File: config.mk
export PLATFORM = ihp-sg13g2
export DESIGN_NAME = clock_divider_multi
export DESIGN_NICKNAME = d
export VERILOG_FILES = /design/src/rtl/clkdiv_pkg.sv /design/src/rtl/clkdiv_channel.sv /design/src/rtl/clock_divider_multi.sv
export SDC_FILE = /design/constraint.sdc
export NUM_CORES = 1
export LEC_CHECK = 0
export ABC_CLOCK_PERIOD_IN_PS = 2700
export BUFFER_PORTS_ARGS = -buffer_cell sg13g2_buf_4
export CORE_UTILIZATION = 49
export DETAILED_ROUTE_END_ITERATION = 8
export GPL_TIMING_DRIVEN = 1
export PLACE_DENSITY = 0.65
export SETUP_SLACK_MARGIN = 0.3
export SKIP_CTS_REPAIR_TIMING = 1
export SYNTH_ARGS = -nofsm -noshare
export SYNTH_HDL_FRONTEND = slang
export SYNTH_HIERARCHICAL = 1
export SYNTH_SLANG_ARGS = --single-unit
File: constraint.sdc
create_clock -name clk -period 2.7 [get_ports clk]
set_input_delay 0.405 -clock clk [delete_from_list [all_inputs] [get_ports clk]]
set_output_delay 0.405 -clock clk [all_outputs]
set_load 0.05 [all_outputs]
File: src/rtl/clkdiv_pkg.sv
// Shared constants for the multi-channel clock divider: board clock rate,
// common half-period counts and the default counter geometry.
package clkdiv_pkg;

    localparam int unsigned BOARD_CLK_HZ     = 100_000_000;
    localparam int unsigned CNT_W_DEF        = 32;

    localparam int unsigned HALF_10KHZ       = 5000;
    localparam int unsigned HALF_1KHZ        = 50_000;
    localparam int unsigned HALF_1HZ         = 50_000_000;

    localparam int unsigned DEFAULT_HALF_DEF = HALF_10KHZ;

    // Half-period count giving a divided clock of hz from the board clock.
    function automatic int unsigned half_for_hz(input int unsigned hz);
        return BOARD_CLK_HZ / (2 * hz);
    endfunction

endpackage

File: src/rtl/clkdiv_channel.sv
// One divider channel: half-period counter, active and pending half counts,
// 50% duty output clock and a tick strobe on every toggle.
module clkdiv_channel
    import clkdiv_pkg::*;
#(
    parameter int unsigned CNT_W        = CNT_W_DEF,
    parameter int unsigned DEFAULT_HALF = DEFAULT_HALF_DEF
) (
    input  logic             clk,
    input  logic             rst,
    input  logic             en_i,
    input  logic             load_i,
    input  logic [CNT_W-1:0] load_half_i,
    output logic             pend_o,
    output logic             clk_out_o,
    output logic             tick_o
);

    logic [CNT_W-1:0] cnt_q, cnt_d;
    logic [CNT_W-1:0] half_q, half_d;
    logic [CNT_W-1:0] pend_half_q, pend_half_d;
    logic             pend_q, pend_d;
    logic             clk_q, clk_d;
    logic             tick_q, tick_d;
    logic             term;

    assign term = (cnt_q == half_q - CNT_W'(1));

    always_comb begin
        cnt_d       = cnt_q;
        half_d      = half_q;
        pend_half_d = pend_half_q;
        pend_d      = pend_q;
        clk_d       = clk_q;
        tick_d      = 1'b0;

        if (!en_i) begin
            cnt_d = '0;
            clk_d = 1'b0;
            if (pend_q) begin
                half_d = pend_half_q;
                pend_d = 1'b0;
            end
        end else if (term) begin
            cnt_d  = '0;
            clk_d  = ~clk_q;
            tick_d = 1'b1;
            // New half only takes over at a toggle, so no phase is cut short.
            if (pend_q) begin
                half_d = pend_half_q;
                pend_d = 1'b0;
            end
        end else begin
            cnt_d = cnt_q + CNT_W'(1);
        end

        // A load never coincides with pend_q=1 because ready is gated on it.
        if (load_i) begin
            pend_d      = 1'b1;
            pend_half_d = load_half_i;
        end
    end

    always_ff @(posedge clk) begin
        if (rst) begin
            cnt_q       <= '0;
            half_q      <= CNT_W'(DEFAULT_HALF);
            pend_half_q <= '0;
            pend_q      <= 1'b0;
            clk_q       <= 1'b0;
            tick_q      <= 1'b0;
        end else begin
            cnt_q       <= cnt_d;
            half_q      <= half_d;
            pend_half_q <= pend_half_d;
            pend_q      <= pend_d;
            clk_q       <= clk_d;
            tick_q      <= tick_d;
        end
    end

    assign pend_o    = pend_q;
    assign clk_out_o = clk_q;
    assign tick_o    = tick_q;

endmodule

File: src/rtl/clock_divider_multi.sv
// Multi-channel programmable clock divider with a shared valid/ready divisor
// load port; rejected loads (zero half or bad channel) pulse div_err.
module clock_divider_multi
    import clkdiv_pkg::*;
#(
    parameter int unsigned NUM_CH       = 4,
    parameter int unsigned CNT_W        = CNT_W_DEF,
    parameter int unsigned DEFAULT_HALF = DEFAULT_HALF_DEF,
    parameter int unsigned CH_W         = (NUM_CH > 1) ? $clog2(NUM_CH) : 1
) (
    input  logic              clk,
    input  logic              rst,
    input  logic [NUM_CH-1:0] en,
    input  logic              div_valid,
    input  logic [CH_W-1:0]   div_ch,
    input  logic [CNT_W-1:0]  div_half,
    output logic              div_ready,
    output logic              div_err,
    output logic [NUM_CH-1:0] clk_out,
    output logic [NUM_CH-1:0] tick
);

    logic [NUM_CH-1:0] sel;
    logic [NUM_CH-1:0] pend;
    logic [NUM_CH-1:0] load;
    logic              accept;
    logic              bad;
    logic              err_q, err_d;

    // An out-of-range div_ch selects nothing, so it reads as ready and the
    // request completes as a rejection.
    assign div_ready = ~|(sel & pend);
    assign accept    = div_valid && div_ready;
    assign bad       = (div_half == '0) || !(|sel);
    assign err_d     = accept && bad;

    always_ff @(posedge clk) begin
        if (rst) begin
            err_q <= 1'b0;
        end else begin
            err_q <= err_d;
        end
    end

    assign div_err = err_q;

    for (genvar g = 0; g < NUM_CH; g++) begin : g_ch
        assign sel[g]  = (div_ch == CH_W'(g));
        assign load[g] = accept && !bad && sel[g];

        clkdiv_channel #(
            .CNT_W        (CNT_W),
            .DEFAULT_HALF (DEFAULT_HALF)
        ) u_ch (
            .clk         (clk),
            .rst         (rst),
            .en_i        (en[g]),
            .load_i      (load[g]),
            .load_half_i (div_half),
            .pend_o      (pend[g]),
            .clk_out_o   (clk_out[g]),
            .tick_o      (tick[g])
        );
    end

endmodule

**After elaboration in Yosys (flattened, before gate mapping)**

Cells that the tools add are included.

- Eq/ne operators: 15
- Reductions and logical operators: 23
- $add $sub $neg: 8
- Bitwise operators: 9
- Muxes and demuxes: 28

Operators with widths:

| operator | number |
|---|---|
| 32-bit two-way mux | 12 |
| 32-bit by 1-bit adder with 32-bit output, second input constant | 4 |
| 32-bit == test | 4 |
| 32-bit by 1-bit subtractor with 32-bit output, second input constant | 4 |
| 32-bit zero test | 1 |
| 1-bit two-way mux | 16 |
| 3-bit by 1-bit inequality test with 1-bit output, second input constant | 4 |
| 3-bit OR reduction | 4 |
| 2-bit by 1-bit inequality test with 1-bit output, second input constant | 4 |
| 1-bit inverter | 8 |
| 2-bit OR reduction | 4 |
| 4-bit OR reduction | 2 |
| 1-bit logical AND | 7 |
| 4-bit bitwise AND | 1 |
| 2-bit == test, second input constant | 2 |
| 1-bit zero test | 3 |
| 2-bit by 1-bit == test with 1-bit output, second input constant | 1 |
| 2-bit zero test | 1 |
| 1-bit logical OR | 1 |

- Logic and storage cells: 108
- Input port bits: 41
- Register bits: 397
- Output and inout bits: 10

**Longest topological paths before layout**

Gate-level depths: netlist (run 1).

- Depth after elaboration: 8
- Mapped depth: 13

**By module**

Netlist (run 1), hierarchy kept.

Modules (own cells, without submodules):

| module | sequential area each (um^2) | area each (um^2) | instances | cells each |
|---|---|---|---|---|
| clkdiv_channel | 4849.9 | 10175.0 | 4 | 614 |
| clock_divider_multi | 49.0 | 426.4 | 1 | 27 |

**Worst setup path before layout (run 1)**

OpenSTA, ideal clock, no wires.

- Kind: flip-flop to flip-flop
- Start point: register g_ch[0].u_ch.half_q[0]
- End point: register g_ch[0].u_ch.half_q[10]
- Required time: 2578 ps
- Period minus slack after synthesis: 1990 ps
- Stages on the path, launching flop included: 13
- Slack: 710 ps
- Data arrival time: 1868 ps
- Path through: dfrbpq_1 > nor4_2 > nand4_1 > buf_1 > or4_1 > a22oi_1 > and4_1 > nand4_1 > buf_4 > o21ai_1 > buf_8 > buf_16 > mux2_1

- Cells in the longest elaborated chain, start to end: 3

RTL lines:

| what | RTL line | source |
|---|---|---|
| start, declared | clkdiv_channel.sv:20 | `logic [CNT_W-1:0] half_q, half_d;` |
| start signal, assigned | clkdiv_channel.sv:67 | `half_q <= CNT_W'(DEFAULT_HALF);` |
| start signal, assigned | clkdiv_channel.sv:74 | `half_q <= half_d;` |
| 32-bit by 1-bit subtractor with 32-bit output | clkdiv_channel.sv:27 | `assign term = (cnt_q == half_q - CNT_W'(1));` |
| 32-bit == test | clkdiv_channel.sv:27 |  |
| 2-bit by 1-bit inequality test with 1-bit output (no line) | n/a |  |

No other way between the ends.
A chain may end at the register's enable or synchronous reset.

**Final worst setup path (run 1)**

- Start point: register g_ch[2].u_ch.half_q[9]
- End point: register g_ch[2].u_ch.half_q[7]

- Cells in the longest elaborated chain, start to end: 3

RTL lines:

| what | RTL line |
|---|---|
| start, declared | clkdiv_channel.sv:20 |
| start signal, assigned | clkdiv_channel.sv:67 |
| start signal, assigned | clkdiv_channel.sv:74 |
| 32-bit by 1-bit subtractor with 32-bit output | clkdiv_channel.sv:27 |
| 32-bit == test | clkdiv_channel.sv:27 |
| 2-bit by 1-bit inequality test with 1-bit output (no line) | n/a |

No other way between the ends.

==> run summary, run 1 <==
================================================================================
Result of the run                                                   finished, final reports clean
Combinational cell fraction of total power                                 0.033
Number of buffers on the longest clock path                                    3
Power Internal                                                           11.7 mW
Headroom to the max-slew limit                                             0.867
Clock-pin slew on the worst setup and hold paths                         0.03 ns
Pins over their fanout limit                                                   0
Most frequent cell after synthesis                                  sg13g2_dfrbpq_1
Max-Cap Viols                                                                  0
Sinks on the clock net                                                       397
Unrepaired setup endpoints after global routing                             true
Routed via count                                                           17228
Final HPWL from detailed placement                                      55900 um
Cell depth of the worst min-delay path                                         2
Psw                                                                      2.10 mW
Die ar.                                                               105000 um2
Fraction of layout instances using a drive strength above 1               0.0636
Top post-synthesis cells by area                                    sg13g2_dfrbpq_1 (47%), sg13g2_mux2_1 (7.4%), sg13g2_nand2_1 (5.5%)
Die extent in x                                                           325 um
Number of global-route vias before repair                                  17632
Maximum number of pins on one net before global-route repair                   9
Arrival time at the worst endpoint                                       2.50 ns
Via density per instance                                                    5.71
# placed instances                                                          2921
Worst-case hold slack                                                   0.297 ns
Initial Util                                                               0.495
Total Wirelength                                                        72100 um
Finished Core Util                                                         0.571
Launch point of the critical path                                   g_ch[2].u_ch/half_q[9]
Type of origin of the critical path                                         flop
Residual antenna-violating net count after detailed routing                    0
Count of final setup violators                                                 0
Timing-limited maximum frequency                                         427 MHz
Number of library cell types mapped by synthesis                              34
Transition time at the pin with the least slew margin                   0.335 ns
Number of synthesis warnings                                                   7
Remaining Overflow, GRT                                                        0
1st-pass router iterations                                                     5
Share of the yosys chip area belonging to registers                        0.473
Overall Global Routing Usage                                              0.0883
Worst reg-to-reg path cell count                                              13
Slack of the worst reg-to-reg path                                       0.36 ns
CP max FO                                                                      8
Part of the power in the clock network                                     0.383
Dominant synthesized flop cell                                      sg13g2_dfrbpq_1
Cell type with the highest aggregate area in the netlist            sg13g2_dfrbpq_1
Switching fraction of total power                                          0.152
Clock tree from TritonCTS                                                  built
Post-route non-filler standard cell count                                   3017
Layout-stage area growth over the synthesis result                         15.5%
Setup TNS                                                                   0 ns
Number of well-tap cells placed                                                0
Per-cell routed wire length                                              23.9 um
Reg2Reg Capture Point                                               g_ch[2].u_ch/half_q[7]
GP Congestion                                                              0.443
Post-synthesis instance area                                           41100 um2
Part of the total power dissipated in sequential elements                  0.584
Shortest period the worst path allows                                    2.34 ns
Number of antenna violations at the first check in global routing              0
Max rail drop VDD                                                       0.0124 V
Remaining DRCs                                                                 0
Top Ports                                                                     51
Critical path type                                                  flop to flop
Share of the cycle needed by the critical path after routing               0.867
Yosys top cell area share                                                  0.473
Layout Skew                                                           0.00605 ns
Critical register-to-register path startpoint                       g_ch[2].u_ch/half_q[9]
Number of core rows                                                           76
Clock latency reported for the late side of the worst-skew pair          0.29 ns
Core Region                                                            83200 um2
Final Hold Fails                                                               0
Number of clock buffers inserted by TritonCTS                                 59
Synth Area per Inst                                                     16.6 um2
Buffer type at the clock tree root                                  sg13g2_buf_16
Synthesized instance count                                                  2483
Iteration-0 DRC Markers                                                      965
Number of max-slew violations in the final report                              0
Wire length of the first global-routing pass                           114000 um
Post-synthesis sequential element count                                      397
Least setup slack across all paths after layout                         0.360 ns
Filler cell count                                                           4468
Leakage                                                                  2460 nW
Termination of the worst setup path                                 g_ch[2].u_ch/half_q[7]
Number of buffers inserted by port buffering                                  50
Die Span Y                                                                325 um
Post-Place Worst Slack                                                  0.207 ns
Number of nets in the finished design                                       3053
H-Tree Level Count                                                             3
Power per cell area                                                   291 nW/um2
Category of the worst setup path capture point                              flop
Ranking of synthesized cells by instance count                      sg13g2_dfrbpq_1 (397), sg13g2_nand2_1 (312), sg13g2_nor2b_1 (216)
Data required time at the worst endpoint                                 2.86 ns
Antenna diodes                                                                 0
Class of the most critical hold timing path                         flop to flop
================================================================================
-- power groups by stage --
stage                     clock network (mW)  logic (mW)  registers, mW
after global placement                     0       0.442           8.13
final                                   5.29       0.462           8.07
after detailed placement                   0       0.449           8.13
after floorplan                            0       0.309           8.11
after global routing                    5.58       0.517           8.07
after CTS                               5.35       0.451           8.07
-- sequential cells by signal, summed over array words and instances (netlist names) --
signal	flops
div_err	1
g_ch.u_ch/clk_out_o	4
g_ch.u_ch/cnt_q	128
g_ch.u_ch/half_q	128
g_ch.u_ch/pend_half_q	128
g_ch.u_ch/pend_o	4
g_ch.u_ch/tick_o	4
-- metrics by stage --
stage                     total power [mW]  area (um2)
after floorplan                       8.42       44000
after global placement                8.57       44200
after detailed placement              8.58       44200
after CTS                             13.9       47100
after global routing                  14.2       47500
final                                 13.8       47500
-- critical path, cell delays in order (launching register included) --
cell             delay [ns]
sg13g2_dfrbpq_1        0.22
sg13g2_nor3_1          0.19
sg13g2_nand4_1         0.18
sg13g2_buf_2           0.14
sg13g2_buf_1           0.08
sg13g2_nor4_2          0.19
sg13g2_mux2_1          0.21
sg13g2_o21ai_1         0.05
sg13g2_nand4_1         0.20
sg13g2_o21ai_1         0.15
sg13g2_buf_4           0.15
sg13g2_buf_2           0.10
sg13g2_buf_2           0.15
sg13g2_mux2_1          0.19
-- worst min path at each step --
stage / startpoint / end
3_5_place_dp: g_ch[0].u_ch/pend_half_q[5] / g_ch[0].u_ch/pend_half_q[5]
3_3_place_gp: g_ch[2].u_ch/pend_half_q[31] / g_ch[2].u_ch/pend_half_q[31]
4_1_cts: en[2] / g_ch[2].u_ch/clk_out_o
2_1_floorplan: g_ch[0].u_ch/pend_half_q[31] / g_ch[0].u_ch/pend_half_q[31]
6_report: g_ch[3].u_ch/pend_half_q[31] / g_ch[3].u_ch/pend_half_q[31]
5_1_grt: en[2] / g_ch[2].u_ch/clk_out_o
-- final cells by class --
class / count / area, um2 / area share
clock buffer: 66 / 2970 / 0.0625
inverter: 72 / 392 / 0.00825
multi-input combinational: 1837 / 19500 / 0.410
sequential: 397 / 19400 / 0.409
tie: 397 / 2880 / 0.0606
timing repair buffer: 248 / 2340 / 0.0491
-- cells in the final DEF, fill, tap and decap left out, drive strengths merged, types with 30 or more instances in the layout --
master and instances:
xor2 124, nand3 60, and4 30, xnor2 104, or2 72, nor3 81
dfrbpq 397, nor2 204, tiehi 397, nand4 44, nor2b 216, nand2b 36
nand2 312, buf 314, nor4 56, o21ai 56, a21oi 160, mux2 168
inv 72
-- layer usage --
layer | vias up | share of wire | global-route usage | routed length, um
Metal5 | - | 0.00015 | 0 | 11
Metal4 | 2 | 0.038 | 0.00490 | 2770
Metal3 | 367 | 0.44 | 0.140 | 31500
Metal2 | 7614 | 0.52 | 0.216 | 37800
Metal1 | 9245 | - | - | -
-- kinds of logic (layout without fill, tap and decap cells) --
kind of cell,after synthesis,after routing,share of synthesized area
AOI/OAI and AO/OA,236,236,0.0531
xor gates and xnor gates,228,228,0.0805
buffers and inverters,244,386,0.0544
DFF,397,397,0.473
muxes,169,169,0.0750
other,5,397,0.000882
and+or+nand+nor,1204,1204,0.263
Power figures use the tool's default switching activity.
==> inputs of run 2 (changes only) <==
- CORE_ASPECT_RATIO: default -> 2
==> run 2 against run 1 <==
Net effect:
- global-route usage grew 0.75 points
- die area rose by 1.2%
- largest power group unchanged
- highest routed layer unchanged
- critical path type unchanged
- cell area shrank 0.16%
- largest cell class unchanged
==> run summary, run 2 (synthesized netlist as in run 1, its figures left out) <==
================================================================================
Result of the run                                                   finished, final reports clean
Share of the cycle needed by the critical path after routing               0.859   -0.00819
Cell type group with the largest total delay on the critical path   simple AND/OR/NAND/NOR gates
Die Span Y                                                                445 um   +37%
Metal3 layer wire length in the routed design                           26700 um   -15%
Core Region                                                            83500 um2   +0.39%
Clock-pin slew on the worst setup and hold paths                         0.03 ns   about the same
Type of origin of the critical path                                         flop
Detailed-routing wirelength on Metal2                                   46500 um   +23%
Routed wl Metal4                                                         4530 um   +64%
Residual antenna-violating net count after detailed routing                    0   unchanged
Cell with the largest stage delay on the worst path                 sg13g2_nor4_2
Number of buffers inserted by port buffering                                  50   unchanged
Delay of the slowest cell on the worst path                              0.28 ns   +0.06 ns
Count of final setup violators                                                 0   unchanged
Iteration-0 DRC Markers                                                     1126   +17%
Number of clock buffers inserted by TritonCTS                                 59   unchanged
Clock tree from TritonCTS                                                  built
Post-route non-filler standard cell count                                   3016   -0.033%
Max-Cap Viols                                                                  0   unchanged
Pins over their fanout limit                                                   0   unchanged
Launch point of the critical path                                   g_ch[0].u_ch/half_q[1]
Unrepaired setup endpoints after global routing                            false
Category of the worst setup path capture point                              flop
Class of the most critical hold timing path                         flop to flop
Die ar.                                                               107000 um2   +1.2%
CP max FO                                                                      8   unchanged
Part of the total power dissipated in sequential elements                  0.583   about the same
Part of the power in the clock network                                     0.383   about the same
Combined buffer and inverter count along the critical path                     4   -1
Sinks on the clock net                                                       397   unchanged
Power per cell area                                                   292 nW/um2   +0.25%
Number of core rows                                                          108   +42%
Most used cells in the layout excluding fill and tap cells          sg13g2_dfrbpq_1 (397), sg13g2_tiehi (397), sg13g2_nand2_1 (310), sg13g2_nor2b_1 (216), sg13g2_nor2_1 (204)
Initial Util                                                               0.493   -0.00194
Shortest period the worst path allows                                    2.32 ns   -0.0221 ns
Maximum number of pins on one net before global-route repair                   9   unchanged
Leakage                                                                  2470 nW   +0.55%
Transition time at the pin with the least slew margin                   0.313 ns   -0.0218 ns
GP Congestion                                                              0.494   +11%
Headroom to the max-slew limit                                             0.875   +0.00868
Routed via count                                                           17706   +2.8%
Critical register-to-register path startpoint                       g_ch[0].u_ch/half_q[1]
Setup TNS                                                                   0 ns   unchanged
Layout Skew                                                           0.00848 ns   +0.00242 ns
H-Tree Level Count                                                             3   unchanged
# placed instances                                                          2925   +0.14%
Number of well-tap cells placed                                                0   unchanged
Power Internal                                                           11.7 mW   about the same
Number of antenna violations at the first check in global routing              0   unchanged
Psw                                                                      2.12 mW   +0.65%
Buffer type at the clock tree root                                  sg13g2_buf_16
Cell breakdown of the critical path                                 nor4_2 > buf_1 > nand4_1 > buf_2 > or4_1 > a22oi_1 > and4_1 > nand4_1 > o21ai_1 > buf_4 > buf_1 > mux2_1
Max rail drop VDD                                                      0.00872 V   -29%
Remaining Overflow, GRT                                                        0   unchanged
Layout-stage area growth over the synthesis result                         15.4%
Clock latency reported for the late side of the worst-skew pair          0.29 ns   about the same
Number of nets in the finished design                                       3052   -0.033%
Arrival time at the worst endpoint                                       2.49 ns   about the same
Per-cell routed wire length                                              25.8 um   +7.8%
Wire length of the first global-routing pass                           119000 um   +4.9%
Number of global-route vias before repair                                  17106   -3.0%
Switching fraction of total power                                          0.153   +0.000858
Remaining DRCs                                                                 0   unchanged
Data required time at the worst endpoint                                 2.87 ns   about the same
Timing-limited maximum frequency                                         431 MHz   +0.95%
Combinational cell fraction of total power                                 0.034   about the same
Critical path type                                                  flop to flop
Total Wirelength                                                        77700 um   +7.7%
Die extent in x                                                           240 um   -26%
Final Hold Fails                                                               0   unchanged
Beginning of the worst hold path                                    g_ch[2].u_ch/pend_half_q[6]
Via density per instance                                                    5.87   +2.8%
Fraction of layout instances using a drive strength above 1               0.0637   about the same
Overall Global Routing Usage                                              0.0958   +0.00749
Number of buffers on the longest clock path                                    3   unchanged
1st-pass router iterations                                                     5   unchanged
Finished Cell Area                                                     47400 um2   -0.16%
Top Ports                                                                     51   unchanged
Antenna diodes                                                                 0   unchanged
Biggest registers after layout                                      g_ch.u_ch/cnt_q (128), g_ch.u_ch/half_q (128), g_ch.u_ch/pend_half_q (128)
Number of max-slew violations in the final report                              0   unchanged
Final HPWL from detailed placement                                      61400 um   +9.7%
Dpl cell area                                                          44200 um2   about the same
================================================================================
## run 2: path summary, 6_finish.rpt
| kind | endpoint | depth (start not counted) | slack (ns) |
|---|---|---|---|
| max | g_ch[0].u_ch/half_q[6] | 12 | 0.38 |
| min reg2reg | g_ch[2].u_ch/pend_half_q[6] | 2 | 0.30 |
| min | g_ch[2].u_ch/pend_half_q[6] | 2 | 0.30 |
| max reg2reg | g_ch[0].u_ch/half_q[6] | 12 | 0.38 |
## run 2: area by class of cell
class	count	area, um2
Sequential cell	397	19400
Tie cell	397	2880
Fill cell	4550	36000
Timing Repair Buffer	247	2290
Inverter	72	392
Multi-Input combinational cell	1837	19500
Clock buffer	66	2970
## run 2: per-stage QoR
step                setup slack [ns]  utilization  power, mW  hold WS [ns]
floorplan                      0.710            -       8.42         0.276
global placement               0.289        0.529       8.58         0.285
detailed placement             0.247        0.529       8.59         0.293
CTS                            0.246        0.565       13.9         0.242
global route                   0.271        0.568       14.2         0.231
finish                         0.382        0.568       13.8         0.297
## run 2: power by group through the flow
stage | logic (mW) | registers (mW) | clock network (mW)
after CTS | 0.461 | 8.07 | 5.35
final | 0.474 | 8.07 | 5.29
after floorplan | 0.309 | 8.11 | 0
after global placement | 0.453 | 8.13 | 0
after detailed placement | 0.459 | 8.13 | 0
after global routing | 0.527 | 8.07 | 5.57
## run 2: worst min-delay path: cells and delay by family, from the launching register on
| family | cells | cell delay [ns] |
|---|---|---|
| AOI/OAI and AO/OA | 1 | 0.05 |
| DFF | 1 | 0.17 |
| and+or+nand+nor | 1 | 0.04 |
## run 2: routing by layer
layer / part of all wire / vias to the layer above / track usage
Metal2: 0.60 / 7875 / 0.281
Metal3: 0.34 / 573 / 0.115
Metal1: - / 9256 / -
Metal5: 0.000090 / - / 0
Metal4: 0.058 / 2 / 0.00580
